<file path="config.mk">
export PLATFORM = ihp-sg13g2
export DESIGN_NAME = packetizer_s2mm_v2_flat
export DESIGN_NICKNAME = d
export VERILOG_FILES = /design/src/rtl/packetizer_s2mm_v2_if.sv /design/src/rtl/packetizer_s2mm_v2.sv /design/src/flat_wrapper.sv
export SDC_FILE = /design/constraint.sdc
export NUM_CORES = 1
export LEC_CHECK = 0
export BUFFER_PORTS_ARGS = -buffer_cell sg13g2_buf_2
export CAP_MARGIN = 40
export CORE_MARGIN = 25
export CORE_UTILIZATION = 52
export CTS_CLUSTER_DIAMETER = 50
export DETAILED_ROUTE_END_ITERATION = 8
export PLACE_DENSITY = 0.77
export REMOVE_ABC_BUFFERS = 1
export SLEW_MARGIN = 20
export SYNTH_ARGS = -nofsm -noshare
export SYNTH_HDL_FRONTEND = slang
export SYNTH_SLANG_ARGS = --single-unit
</file>
<file path="constraint.sdc">
create_clock -name aclk -period 2 [get_ports aclk]
set_input_delay 0.1 -clock aclk [delete_from_list [all_inputs] [get_ports aclk]]
set_output_delay 0.1 -clock aclk [all_outputs]
set_load 0.05 [all_outputs]
</file>
<file path="src/rtl/packetizer_s2mm_v2_if.sv">
// rtl/packetizer_s2mm_v2_if.sv - AXI-Stream-like beat interface carrying tlast/tuser framing
interface packetizer_s2mm_v2_if #(
    parameter int DATA_WIDTH = 32
);
    logic [DATA_WIDTH-1:0] tdata;
    logic                  tvalid;
    logic                  tready;
    logic                  tlast;
    logic                  tuser;

    modport master (output tdata, output tvalid, output tlast, output tuser, input tready);
    modport slave  (input tdata, input tvalid, input tlast, input tuser, output tready);
endinterface

</file>
<file path="src/rtl/packetizer_s2mm_v2.sv">
// rtl/packetizer_s2mm_v2.sv - cuts a sample stream into fixed-length packets for the S2MM DMA
// Marks first/last beat, supports one-shot runs and applies config changes only at packet boundaries.
module packetizer_s2mm_v2 #(
    parameter int DATA_WIDTH = 32,
    parameter int CNT_WIDTH  = 32,
    parameter int PKT_WIDTH  = 32
) (
    input  logic                 aclk,
    input  logic                 aresetn,
    packetizer_s2mm_v2_if.slave  s_axis_data,
    packetizer_s2mm_v2_if.master m_axis_s2mm,
    input  logic [CNT_WIDTH-1:0] config_len,
    input  logic [PKT_WIDTH-1:0] config_npackets,
    output logic [CNT_WIDTH-1:0] counter,
    output logic [PKT_WIDTH-1:0] packet_count,
    output logic                 busy
);
    typedef enum logic [1:0] {
        ST_IDLE,
        ST_RUN,
        ST_DONE
    } state_t;

    state_t                state_q;
    logic [CNT_WIDTH-1:0]  len_q;
    logic [CNT_WIDTH-1:0]  cnt_q;
    logic [PKT_WIDTH-1:0]  np_q;
    logic [PKT_WIDTH-1:0]  pkt_q;
    logic                  m_valid_q;
    logic                  m_last_q;
    logic                  m_user_q;
    logic [DATA_WIDTH-1:0] m_data_q;

    logic                  s_ready_d;
    logic                  in_hs_d;
    logic                  beat_last_d;
    logic                  beat_user_d;
    logic [PKT_WIDTH-1:0]  pkt_inc_d;
    logic                  unused_in;

    // The input stream carries no framing of its own.
    assign unused_in = s_axis_data.tlast ^ s_axis_data.tuser;

    assign s_ready_d   = (state_q == ST_RUN) && (!m_valid_q || m_axis_s2mm.tready);
    assign in_hs_d     = s_axis_data.tvalid && s_ready_d;
    assign beat_user_d = (cnt_q == '0);
    assign beat_last_d = (cnt_q == len_q - CNT_WIDTH'(1));
    assign pkt_inc_d   = pkt_q + PKT_WIDTH'(1);

    always_ff @(posedge aclk or negedge aresetn) begin
        if (!aresetn) begin
            state_q   <= ST_IDLE;
            len_q     <= '0;
            cnt_q     <= '0;
            np_q      <= '0;
            pkt_q     <= '0;
            m_valid_q <= 1'b0;
            m_last_q  <= 1'b0;
            m_user_q  <= 1'b0;
            m_data_q  <= '0;
        end else begin
            // Unload and load may coincide; the load wins so no beat is lost.
            if (m_valid_q && m_axis_s2mm.tready) begin
                m_valid_q <= 1'b0;
            end
            if (in_hs_d) begin
                m_valid_q <= 1'b1;
                m_data_q  <= s_axis_data.tdata;
                m_last_q  <= beat_last_d;
                m_user_q  <= beat_user_d;
            end

            case (state_q)
                ST_IDLE: begin
                    if (config_len != '0) begin
                        len_q   <= config_len;
                        np_q    <= config_npackets;
                        cnt_q   <= '0;
                        pkt_q   <= '0;
                        state_q <= ST_RUN;
                    end
                end
                ST_RUN: begin
                    if (in_hs_d) begin
                        if (beat_last_d) begin
                            cnt_q <= '0;
                            pkt_q <= pkt_inc_d;
                            if (np_q != '0 && pkt_inc_d == np_q) begin
                                state_q <= ST_DONE;
                            end else if (config_len == '0) begin
                                state_q <= ST_IDLE;
                            end else begin
                                len_q <= config_len;
                                np_q  <= config_npackets;
                            end
                        end else begin
                            cnt_q <= cnt_q + CNT_WIDTH'(1);
                        end
                    end
                end
                ST_DONE: begin
                    if (config_len == '0) begin
                        state_q <= ST_IDLE;
                    end
                end
                default: state_q <= ST_IDLE;
            endcase
        end
    end

    assign s_axis_data.tready = s_ready_d;
    assign m_axis_s2mm.tvalid = m_valid_q;
    assign m_axis_s2mm.tdata  = m_data_q;
    assign m_axis_s2mm.tlast  = m_last_q;
    assign m_axis_s2mm.tuser  = m_user_q;
    assign counter            = cnt_q;
    assign packet_count       = pkt_q;
    assign busy               = (state_q == ST_RUN);
endmodule

</file>
<file path="src/flat_wrapper.sv">
// flat-port wrapper written by rule: the top's interface ports become plain ports
module packetizer_s2mm_v2_flat 
#(
    parameter int DATA_WIDTH = 32,
    parameter int CNT_WIDTH  = 32,
    parameter int PKT_WIDTH  = 32
)
  (aclk, aresetn, config_len, config_npackets, counter, packet_count, busy, s_axis_data_tdata, s_axis_data_tvalid, s_axis_data_tlast, s_axis_data_tuser, s_axis_data_tready, m_axis_s2mm_tdata, m_axis_s2mm_tvalid, m_axis_s2mm_tlast, m_axis_s2mm_tuser, m_axis_s2mm_tready);
  packetizer_s2mm_v2_if #(.DATA_WIDTH(DATA_WIDTH)) s_axis_data_i ();
  packetizer_s2mm_v2_if #(.DATA_WIDTH(DATA_WIDTH)) m_axis_s2mm_i ();
  input  logic aclk;
  input  logic aresetn;
  input  logic [CNT_WIDTH-1:0] config_len;
  input  logic [PKT_WIDTH-1:0] config_npackets;
  output logic [CNT_WIDTH-1:0] counter;
  output logic [PKT_WIDTH-1:0] packet_count;
  output logic busy;
  input wire logic [$bits(s_axis_data_i.tdata)-1:0] s_axis_data_tdata;
  input wire logic [$bits(s_axis_data_i.tvalid)-1:0] s_axis_data_tvalid;
  input wire logic [$bits(s_axis_data_i.tlast)-1:0] s_axis_data_tlast;
  input wire logic [$bits(s_axis_data_i.tuser)-1:0] s_axis_data_tuser;
  output wire logic [$bits(s_axis_data_i.tready)-1:0] s_axis_data_tready;
  output wire logic [$bits(m_axis_s2mm_i.tdata)-1:0] m_axis_s2mm_tdata;
  output wire logic [$bits(m_axis_s2mm_i.tvalid)-1:0] m_axis_s2mm_tvalid;
  output wire logic [$bits(m_axis_s2mm_i.tlast)-1:0] m_axis_s2mm_tlast;
  output wire logic [$bits(m_axis_s2mm_i.tuser)-1:0] m_axis_s2mm_tuser;
  input wire logic [$bits(m_axis_s2mm_i.tready)-1:0] m_axis_s2mm_tready;
  assign s_axis_data_i.tdata = s_axis_data_tdata;
  assign s_axis_data_i.tvalid = s_axis_data_tvalid;
  assign s_axis_data_i.tlast = s_axis_data_tlast;
  assign s_axis_data_i.tuser = s_axis_data_tuser;
  assign s_axis_data_tready = s_axis_data_i.tready;
  assign m_axis_s2mm_tdata = m_axis_s2mm_i.tdata;
  assign m_axis_s2mm_tvalid = m_axis_s2mm_i.tvalid;
  assign m_axis_s2mm_tlast = m_axis_s2mm_i.tlast;
  assign m_axis_s2mm_tuser = m_axis_s2mm_i.tuser;
  assign m_axis_s2mm_i.tready = m_axis_s2mm_tready;
  packetizer_s2mm_v2 #(.DATA_WIDTH(DATA_WIDTH), .CNT_WIDTH(CNT_WIDTH), .PKT_WIDTH(PKT_WIDTH)) u_core (.aclk(aclk), .aresetn(aresetn), .s_axis_data(s_axis_data_i), .m_axis_s2mm(m_axis_s2mm_i), .config_len(config_len), .config_npackets(config_npackets), .counter(counter), .packet_count(packet_count), .busy(busy));
endmodule
</file>
==> reports/results.tsv, run 1 <==
stage	metric	value	unit
pwr	sw frac	23.53	%
yosys	Post-Syn Area	18290	sq um
critical_path	CP endpoint kind	flop	
floorplan	IO Pins	203	
placement	Port-buffer cells	200	
yosys	synth warn	1	
final_layout	design area	25210	sq um
sta	Slew Viols, Final	0	
cts	clock latency on the worst-skew pair	0.38	ns
hold_path	Worst Hold Class	in2async	
floorplan	Die X	237.5	microns
pwr	Clk network pwr share	32.8	%
yosys	Avg Synthesized Cell Area	17.24	sq um
sta	skew final	0.02714	ns
cts	Longest Clk Path Bufs	3	
placement	Post-DP HPWL	36.02	mm
sta	final setup margin	-0.2890	ns
sta	unrepaired setup endpoints after global routing	yes	
pwr	Pwr Density	424.2	nW/um^2
sta	setup tns final	-28.59	ns
drt	Remaining DRCs	0	
cts	CTS Buf Count	49	
sta	minimum clock period	2.289	ns
cts	Root Driver	buf_8	
floorplan	die area	56430	sq um
cts	Worst-path clk slew	0.03	ns
drt	Antenna Nets Post-Route	0	
sta	final worst-path cycle share	114.4	%
floorplan	n_taps	0	
final_layout	# nets final	1707	
critical_path	critical path class	reg2reg	
yosys	synth unique cells	35	
pwr	Comb power frac	19.1	%
status	violated checks	max-fanout violations, negative setup slack	
yosys	top cell type by total area after synthesis	dfrbpq_1	
floorplan	num rows	49	
pwr	VDD IR max	9981	uV
global_route	vias in the first global route	9979	
cts	CTS tree	done	
critical_path	CP Cell Sequence	buf_2 > or4_1 > buf_2 > buf_1 > nor3_2 > buf_1 > a22oi_1 > nor4_2 > and4_1 > nand4_1 > a21oi_2 > buf_8 > buf_16 > mux2_1	
final_layout	Area Growth Syn to Fin	37.86	%
drt	Initial DRC Count	852	
drt	Via density	6.426	
critical_path	worst r2r dst	u_core.len_q[19]	
critical_path	Critical Path RT	2.24	ns
pwr	Int Pwr	8178	uW
critical_path	slowest cell on the critical path	or4_1	
critical_path	r2r setup slk	-0.29	ns
critical_path	WP data arrival	2.53	ns
drt	WL per Instance	31.86	microns
sta	Slew @ Worst Pin	0.4094	ns
yosys	Primary FF master, synth	dfrbpq_1	
critical_path	CP startpoint kind	flop	
floorplan	Placeable Area	34580	sq um
critical_path	CP max FO	8	
sta	# setup viols final	131	
global_route	first-pass GRT wire length	73.52	mm
pwr	Psw	2517	uW
yosys	Seq cells post-synth	165	
global_route	GRT Util Overall	11.40	%
floorplan	Die Span Y	237.5	microns
yosys	Synth Instances	1061	
final_layout	layout cell share with drive strength beyond 1	24.44	%
drt	Detailed Route WL	51.24	mm
global_route	largest net degree at the start of global routing	17	
final_layout	Antenna Cells	0	
status	status	finished, violations left	
pwr	P_leak	0.8275	uW
global_route	total congestion overflow	0	
sta	achievable clock frequency	436.9	MHz
yosys	Seq/Total Area, Yosys	44.20	%
floorplan	Initial Util	52.88	%
yosys	largest cells by area after synthesis	dfrbpq_1 (44%), mux2_1 (11%), xnor2_1 (3.9%)	
placement	placed instance area	21210	sq um
sta	Hold Violations, Final	0	
global_route	initial antenna violation count	0	
cts	H-tree depth	5	
sta	Min Hold Slack	0.09362	ns
critical_path	R2R cell count	14	
cts	TritonCTS Sinks	165	
sta	max-fanout violation count	1	
yosys	post-synth top area share	44.20	%
sta	Max-slew headroom	83.67	%
placement	dpl ws	-0.3010	ns
drt	routed vias	10333	
placement	RePlAce Congestion	0.5576	
drt	Pre-antenna DRT Iters	5	
critical_path	FF-to-FF Start	u_core.len_q[6]	
critical_path	slowest cell delay on critical path	0.24	ns
flow_run	maximum capacitance violations	0	
pwr	Seq pwr share	48.1	%
## cells by family after synthesis
group	share of synthesized area (%)
AO/OA/AOI/OAI	7.594
XOR/XNOR	6.826
buffers and inverters	8.671
flip-flops	44.20
multiplexers	10.81
AND/OR/NAND/NOR	21.90
## through the flow
| step | total power (uW) | util (%) | instances |
|---|---|---|---|
| finish | 10700 | 72.90 | 1608 |
| detailed placement | 6969 | 61.34 | 1435 |
| global route | 11040 | 72.90 | 1608 |
| CTS | 10570 | 70.95 | 1589 |
| floorplan | 6254 | - | 952 |
| global placement | 6924 | 61.34 | 1435 |
## synth_stat cells (29+ instances only)
cell type  number
nand2_1        36
a22oi_1        29
xor2_1         37
nor2_1         73
nor4_1         50
dfrbpq_1      165
mux2_1        109
xnor2_1        49
nand4_1        42
a21oi_1        50
buf_1          56
o21ai_1        47
inv_1          53
nand3_1        35
## placed cells by master, fill, tap and decap left out, types with 15 or more instances in the layout
master,n
nor4_1,36
a21oi_1,45
nand2_1,33
inv_1,58
nor2_1,71
buf_1,229
and4_1,15
buf_16,24
buf_2,240
dlygate4sd3_1,97
a22oi_1,29
nor3_1,18
xnor2_1,49
nand4_1,42
nor2b_1,19
o21ai_1,47
nand2b_1,22
mux2_1,109
xor2_1,37
nor4_2,26
buf_8,56
dfrbpq_1,156
nand3_1,35
## sequential cells by signal, summed over array words and instances (netlist names)
| name | flops |
|---|---|
| u_core.state_q | 2 |
| u_core.counter | 32 |
| u_core.m_axis_s2mm.tuser | 1 |
| u_core.m_axis_s2mm.tvalid | 1 |
| u_core.np_q | 32 |
| u_core.packet_count | 32 |
| u_core.m_axis_s2mm.tlast | 1 |
| u_core.m_axis_s2mm.tdata | 32 |
| u_core.len_q | 32 |
## how the worst max path moves through the flow
stage / end / depth (start not counted) / start
3_5_place_dp: u_core.len_q[24] / 12 / u_core.len_q[5]
3_3_place_gp: u_core.len_q[29] / 12 / u_core.len_q[5]
5_1_grt: u_core.len_q[18] / 12 / u_core.len_q[10]
2_1_floorplan: u_core.len_q[0] / 6 / u_core.state_q[1]
4_1_cts: u_core.len_q[15] / 13 / u_core.packet_count[2]
6_report: u_core.len_q[19] / 14 / u_core.len_q[6]
## power by group through the flow
| stage | Sequential, uW | Clock (uW) | Combinational [uW] |
|---|---|---|---|
| after floorplan | 5510 | 0 | 741 |
| after global placement | 5150 | 0 | 1780 |
| after detailed placement | 5160 | 0 | 1810 |
| after CTS | 5130 | 3490 | 1950 |
| after global routing | 5180 | 3680 | 2170 |
| final | 5150 | 3510 | 2040 |
## per-layer routing
metal	routed length (microns)	vias to the layer above	share of wire [%]	global-route usage, %
Metal5	69	-	0.13	0
Metal4	4153	10	8.1	0.7427
Metal3	21370	617	42	16.94
Metal2	25650	4735	50	29.34
Metal1	-	4971	-	-
## timing repair
item,in CTS,in global routing
cloned,0,0
gates resized for setup,25,65
hold buffers,97,0
setup buffers,3,21
pin swaps,16,38
endpoints found under the hold margin,97,0
endpoints found under the setup margin,131,131
## critical path, delay by kind of cell, from the launching register on
| kind | cells | cell delay [ns] |
|---|---|---|
| and+or+nand+nor | 5 | 0.92 |
| DFF | 1 | 0.19 |
| AOI/OAI and AO/OA | 2 | 0.26 |
| buffers and inverters | 6 | 0.62 |
| muxes | 1 | 0.18 |
## layout make-up
class                           count  area [sq um]
Multi-Input combinational cell    734          8892
Clock buffer                       49          1504
Clock inverter                      5         27.22
Fill cell                        1397          9371
Timing Repair Buffer              602          6401
Inverter                           53         288.5
Sequential cell                   165          8099
Power figures use the tool's default switching activity.
==> run 2: changes to the inputs <==
--- a/config.mk
+++ b/config.mk
@@ -5,13 +5,14 @@
 export SDC_FILE = /design/constraint.sdc
 export NUM_CORES = 1
 export LEC_CHECK = 0
+export ABC_AREA = 1
 export BUFFER_PORTS_ARGS = -buffer_cell sg13g2_buf_2
 export CAP_MARGIN = 40
 export CORE_MARGIN = 25
-export CORE_UTILIZATION = 52
+export CORE_UTILIZATION = 51
 export CTS_CLUSTER_DIAMETER = 50
 export DETAILED_ROUTE_END_ITERATION = 8
-export PLACE_DENSITY = 0.77
+export PLACE_DENSITY = 0.78
 export REMOVE_ABC_BUFFERS = 1
 export SLEW_MARGIN = 20
 export SYNTH_ARGS = -nofsm -noshare
==> reports/results.tsv, run 2 <==
stage	metric	value	unit	change
final_layout	commonest cells after routing, fill and taps aside	buf_1 (337), buf_2 (228), nand2_1 (208)		
cts	CTS Buf Count	49		unchanged
critical_path	r2r setup slk	-1.41	ns	-1.12 ns
critical_path	critical path class	reg2reg		
critical_path	slowest cell on the critical path	nand4_1		
final_layout	design area	26420	sq um	+4.8%
yosys	Avg Synthesized Cell Area	15.45	sq um	-10%
critical_path	CP startpoint kind	flop		
drt	WL Metal2	28.41	mm	+11%
drt	routed vias	10796		+4.5%
drt	Initial DRC Count	875		+2.7%
yosys	Post-Syn Area	17480	sq um	-4.4%
pwr	overall power	9551	uW	-11%
drt	WL per Instance	28.21	microns	-11%
placement	dpl ws	-1.342	ns	-1.041 ns
final_layout	Antenna Cells	0		unchanged
yosys	synth warn	1		unchanged
pwr	P_leak	0.7225	uW	-13%
critical_path	R2R cell count	28		+14
cts	TritonCTS Sinks	165		unchanged
yosys	post-synth top area share	46.25	%	+2.0 points
critical_path	slowest cell delay on critical path	0.20	ns	-0.04 ns
critical_path	WP data arrival	3.62	ns	+1.09 ns
placement	Port-buffer cells	200		unchanged
floorplan	Die X	235.1	microns	-1.0%
status	violated checks	max-fanout violations, negative setup slack		
sta	final setup margin	-1.410	ns	-1.121 ns
pwr	Pwr Density	361.6	nW/um^2	-15%
sta	achievable clock frequency	293.2	MHz	-33%
yosys	Post-synth top cells	nand2_1 (233), dfrbpq_1 (165), nand3_1 (124)		
critical_path	FF-to-FF Start	u_core.len_q[1]		
sta	Hold Violations, Final	0		unchanged
sta	Slew Viols, Final	0		unchanged
hold_path	hold depth	4		
global_route	first-pass GRT wire length	72.19	mm	-1.8%
critical_path	CP endpoint kind	flop		
drt	Metal3 WL	19.72	mm	-7.7%
placement	RePlAce Congestion	0.5632		+1.0%
critical_path	CP max FO	6		-2
cts	H-tree depth	5		unchanged
yosys	Primary FF master, synth	dfrbpq_1		
final_layout	# nets final	1957		+15%
cts	clock latency on the worst-skew pair	0.38	ns	about the same
placement	Post-DP HPWL	33.92	mm	-5.8%
floorplan	Placeable Area	33440	sq um	-3.3%
drt	Pre-antenna DRT Iters	5		unchanged
floorplan	Initial Util	52.26	%	-0.62 points
drt	WL Metal4	4.292	mm	+3.3%
global_route	GRT Util Overall	11.46	%	+0.060 points
sta	minimum clock period	3.410	ns	+1.121 ns
critical_path	CP bufs+invs	7		+1
global_route	largest net degree at the start of global routing	17		unchanged
status	status	finished, violations left		
floorplan	Die Span Y	235.1	microns	-1.0%
drt	Detailed Route WL	52.42	mm	+2.3%
final_layout	Fill cells	1208		-14%
flow_run	maximum capacitance violations	0		unchanged
sta	setup tns final	-171.44	ns	-142.85 ns
yosys	top cell type by total area after synthesis	dfrbpq_1		
hold_path	Worst Hold Path EP	u_core.m_axis_s2mm.tvalid		
cts	Worst-path clk slew	0.03	ns	about the same
hold_path	Worst Hold Class	in2reg		
sta	skew final	0.01111	ns	-0.01603 ns
drt	Via density	5.811		-9.6%
sta	final worst-path cycle share	170.5	%	+56 points
critical_path	Top delay family on crit path	simple AND/OR/NAND/NOR gates		
critical_path	worst r2r dst	u_core.packet_count[10]		
yosys	synth unique cells	31		-11%
drt	Antenna Nets Post-Route	0		unchanged
sta	Slew @ Worst Pin	0.3553	ns	-0.05409 ns
yosys	Synth Instances	1131		+6.6%
global_route	initial antenna violation count	0		unchanged
floorplan	die area	55280	sq um	-2.0%
cts	Longest Clk Path Bufs	3		unchanged
yosys	Seq cells post-synth	165		unchanged
critical_path	Critical Path RT	2.21	ns	-0.03 ns
placement	placed instance area	21380	sq um	+0.80%
floorplan	IO Pins	203		unchanged
drt	Remaining DRCs	0		unchanged
sta	max-fanout violation count	1		unchanged
yosys	Seq/Total Area, Yosys	46.25	%	+2.0 points
floorplan	n_taps	0		unchanged
cts	Root Driver	buf_8		
sta	Max-slew headroom	85.83	%	+2.2 points
sta	# setup viols final	131		unchanged
yosys	most common cell in the netlist	nand2_1		
floorplan	num rows	48		-2.0%
final_layout	Area Growth Syn to Fin	51.14	%	
sta	unrepaired setup endpoints after global routing	yes		
global_route	vias in the first global route	10147		+1.7%
final_layout	layout cell share with drive strength beyond 1	29.06	%	+4.6 points
global_route	total congestion overflow	0		unchanged
final_layout	commonest non-fill, non-tap cell in the layout	buf_1		
hold_path	beginning of the worst hold path	s_axis_data_tvalid		
pwr	VDD IR max	10480	uV	+5.0%
cts	CTS tree	done		
yosys	largest cells by area after synthesis	dfrbpq_1 (46%), nand2_1 (9.7%), nand2_2 (6.6%)		
run 2: how the worst max path moves through the flow:
stage / from / endpoint / slack [ns] / cells after the start
after CTS: u_core.packet_count[1] / u_core.len_q[9] / -1.29 / 26
after global placement: u_core.packet_count[2] / u_core.len_q[0] / -1.03 / 26
after detailed placement: u_core.packet_count[2] / u_core.np_q[26] / -1.34 / 27
final: u_core.len_q[1] / u_core.packet_count[10] / -1.41 / 28
after floorplan: u_core.packet_count[0] / u_core.len_q[31] / -3.79 / 23
after global routing: u_core.len_q[4] / u_core.packet_count[10] / -1.65 / 26
run 2: final cells by class:
type	instances	area, sq um	area share, %
Multi-Input combinational cell	821	8297	31.41
Clock buffer	49	1504	5.694
Timing Repair Buffer	722	7969	30.17
Clock inverter	5	27.22	0.1030
Inverter	96	531.6	2.013
Sequential cell	165	8087	30.61
run 2: metal layers:
| metal | GRT usage (%) | vias to the layer above | part of all wire [%] |
|---|---|---|---|
| Metal1 | - | 5277 | - |
| Metal2 | 30.64 | 4929 | 54 |
| Metal3 | 15.95 | 586 | 38 |
| Metal4 | 0.9593 | 4 | 8.2 |
| Metal5 | 0 | - | 0.0057 |
run 2: cell families after synthesis:
kind of cell | Yosys count | synth area share (%)
AND/OR/NAND/NOR | 670 | 34.03
flip-flops | 165 | 46.25
buffers and inverters | 145 | 8.180
XOR/XNOR | 61 | 5.066
AO/OA/AOI/OAI | 58 | 3.094
multiplexers | 32 | 3.384
run 2: what timing repair did:
item	4_1_cts	5_1_grt
pin swaps	18	90
setup buffers	34	35
gates resized for setup	66	112
endpoints found under the hold margin	98	0
hold buffers	98	0
endpoints found under the setup margin	131	139
run 2: through the flow:
stage,hold WS (ns),instances,util [%]
3_5_place_dp,0.2806,1650,63.94
2_1_floorplan,0.1818,1082,-
4_1_cts,0.1024,1834,75.60
6_report,0.1197,1858,78.99
5_1_grt,0.1412,1858,78.99
3_3_place_gp,0.2784,1647,63.88
run 2: report_power, final:
part	switching (uW)	internal, uW
logic	713	544
clock network	1140	2380
registers	104	4670
run 2: worst reg2reg max path, delay by kind of cell, from the launching register on:
family	cells	stage delay, ns
buffers and inverters	7	0.70
AO/OA/AOI/OAI	1	0.17
AND/OR/NAND/NOR	20	2.20
flip-flops	1	0.19
==> run 3: changes to the inputs <==
--- a/config.mk
+++ b/config.mk
@@ -12,7 +12,7 @@
 export CORE_UTILIZATION = 51
 export CTS_CLUSTER_DIAMETER = 50
 export DETAILED_ROUTE_END_ITERATION = 8
-export PLACE_DENSITY = 0.78
+export PLACE_DENSITY = 0.81
 export REMOVE_ABC_BUFFERS = 1
 export SLEW_MARGIN = 20
 export SYNTH_ARGS = -nofsm -noshare
==> reports/results.tsv, run 3 (synthesis results as in run 2) <==
stage	metric	value	unit	change
critical_path	start point of the critical path	u_core.packet_count[2]		
cts	CTS Buf Count	49		unchanged
sta	final worst-path cycle share	170.4	%	about the same
status	violated checks	max-fanout violations, negative setup slack		
cts	CTS tree	done		
drt	WL per Instance	28.96	microns	+2.6%
critical_path	CP endpoint kind	flop		
drt	WL Metal4	4.554	mm	+6.1%
sta	final setup margin	-1.407	ns	+0.003020 ns
floorplan	n_taps	0		unchanged
sta	Min Hold Slack	0.1750	ns	+0.05537 ns
placement	Port-buffer cells	200		unchanged
sta	# setup viols final	131		unchanged
cts	Root Driver	buf_8		
sta	Hold Violations, Final	0		unchanged
drt	Pre-antenna DRT Iters	5		unchanged
floorplan	IO Pins	203		unchanged
critical_path	slowest cell on the critical path	nand4_1		
critical_path	critical path class	reg2reg		
drt	Initial DRC Count	890		+1.7%
placement	Post-DP HPWL	33.73	mm	-0.56%
critical_path	Top delay family on crit path	simple AND/OR/NAND/NOR gates		
cts	H-tree depth	5		unchanged
final_layout	commonest non-fill, non-tap cell in the layout	buf_1		
final_layout	Antenna Cells	0		unchanged
placement	dpl cells	1653		+0.18%
cts	clock latency on the worst-skew pair	0.38	ns	about the same
sta	achievable clock frequency	293.5	MHz	about the same
floorplan	Placeable Area	33440	sq um	unchanged
hold_path	beginning of the worst hold path	s_axis_data_tvalid		
floorplan	num rows	48		unchanged
cts	TritonCTS Sinks	165		unchanged
final_layout	commonest cells after routing, fill and taps aside	buf_1 (344), buf_2 (221), nand2_1 (199)		
global_route	initial antenna violation count	0		unchanged
global_route	total congestion overflow	0		unchanged
floorplan	Initial Util	52.26	%	unchanged
critical_path	CP startpoint kind	flop		
critical_path	slowest cell delay on critical path	0.19	ns	about the same
flow_run	maximum capacitance violations	0		unchanged
hold_path	Worst Hold Class	in2reg		
final_layout	Final Non-Filler Cells	1869		+0.59%
placement	RePlAce Congestion	0.5709		+1.4%
drt	Metal3 WL	20.42	mm	+3.6%
pwr	P_leak	0.7086	uW	-1.9%
floorplan	die area	55280	sq um	unchanged
sta	skew final	0.01187	ns	+0.0007604 ns
drt	Antenna Nets Post-Route	0		unchanged
status	status	finished, violations left		
pwr	VDD IR max	12670	uV	+21%
global_route	GRT Util Overall	12.51	%	+1.1 points
global_route	largest net degree at the start of global routing	17		unchanged
sta	Slew Viols, Final	0		unchanged
sta	Slew @ Worst Pin	0.3613	ns	+0.006042 ns
drt	Via density	5.959		+2.6%
final_layout	# nets final	1968		+0.56%
sta	unrepaired setup endpoints after global routing	yes		
cts	Longest Clk Path Bufs	3		unchanged
sta	max-fanout violation count	1		unchanged
sta	Max-slew headroom	85.59	%	-0.24 points
pwr	Pwr Density	359.3	nW/um^2	-0.63%
critical_path	FF-to-FF Start	u_core.packet_count[2]		
floorplan	Die Span Y	235.1	microns	unchanged
drt	WL Metal2	29.11	mm	+2.5%
drt	Remaining DRCs	0		unchanged
floorplan	Die X	235.1	microns	unchanged
sta	minimum clock period	3.407	ns	-0.003020 ns
critical_path	CP bufs+invs	18		+11
global_route	vias in the first global route	10576		+4.2%
cts	Worst-path clk slew	0.03	ns	about the same
critical_path	Critical Path RT	2.25	ns	+0.04 ns
final_layout	layout cell share with drive strength beyond 1	29.75	%	+0.69 points
global_route	first-pass GRT wire length	78.36	mm	+8.6%
final_layout	Fill cells	1191		-1.4%
drt	routed vias	11138		+3.2%
final_layout	Area Growth Syn to Fin	52.91	%	
critical_path	WP data arrival	3.65	ns	+0.03 ns
drt	Detailed Route WL	54.12	mm	+3.2%
critical_path	Most common cell on crit path	buf_1		
critical_path	CP max FO	3		-3
## run 3: cell types whose count changed in the layout (fill, tap and decap cells not counted), moves of 3 or more
cell and delta:
nand2_2 +9, buf_2 -7, buf_8 +3, nand2_1 -9
buf_1 +7, buf_16 +3, buf_4 +5
## run 3: worst min-delay path, stage by stage
cell and delay [ns]:
buf_2 0.06, nand2_1 0.05, buf_1 0.21, o21ai_1 0.08
## run 3: cell type report
cell class	count	area (sq um)	share of cell area, %
multi-input cells	821	8343	31.22
repair buffers	733	8236	30.81
flip-flops and latches	165	8085	30.25
clock buffers	49	1504	5.628
inverters	96	531.6	1.989
clock inverters	5	27.22	0.1018
## run 3: final timing paths
| check | to | slack (ns) | cells after the start |
|---|---|---|---|
| min in group asynchronous | u_core.len_q[29] | 0.36 | 2 |
| max reg2reg | u_core.packet_count[23] | -1.41 | 32 |
| max in group asynchronous | u_core.packet_count[19] | 0.88 | 5 |
| max | u_core.packet_count[23] | -1.41 | 32 |
| min | u_core.m_axis_s2mm.tvalid | 0.18 | 4 |
| min reg2reg | u_core.m_axis_s2mm.tuser | 0.30 | 2 |
## run 3: per-layer routing
layer	track usage (%)	share of wire, %
Metal2	34.12	54
Metal3	16.94	38
Metal4	0.9910	8.4
Metal5	0	0.063
## run 3: report_power, final
part | internal, uW | switching, uW
clock | 2380 | 1180
combinational | 537 | 728
sequential | 4670 | 103
## run 3: timing repair
item | 4_1_cts | 5_1_grt
resized for setup | 122 | 67
pin swaps | 41 | 21
hold buffers | 97 | 1
setup endpoints to repair | 131 | 131
endpoints found under the hold margin | 100 | 1
setup buffers | 55 | 21
## run 3: stage by stage
step           utilization (%)  total power (uW)  setup WS (ns)  setup TNS [ns]  area [sq um]
2_1_floorplan                -              5410         -3.789         -429.52         16580
3_3_place_gp             64.45              5852         -1.084         -122.28         21550
3_5_place_dp             64.45              5886         -1.162         -135.64         21550
4_1_cts                  78.13              9495         -1.148         -137.69         26130
5_1_grt                  79.92              9859         -1.622         -195.36         26730
6_report                 79.92              9602         -1.407         -164.00         26730
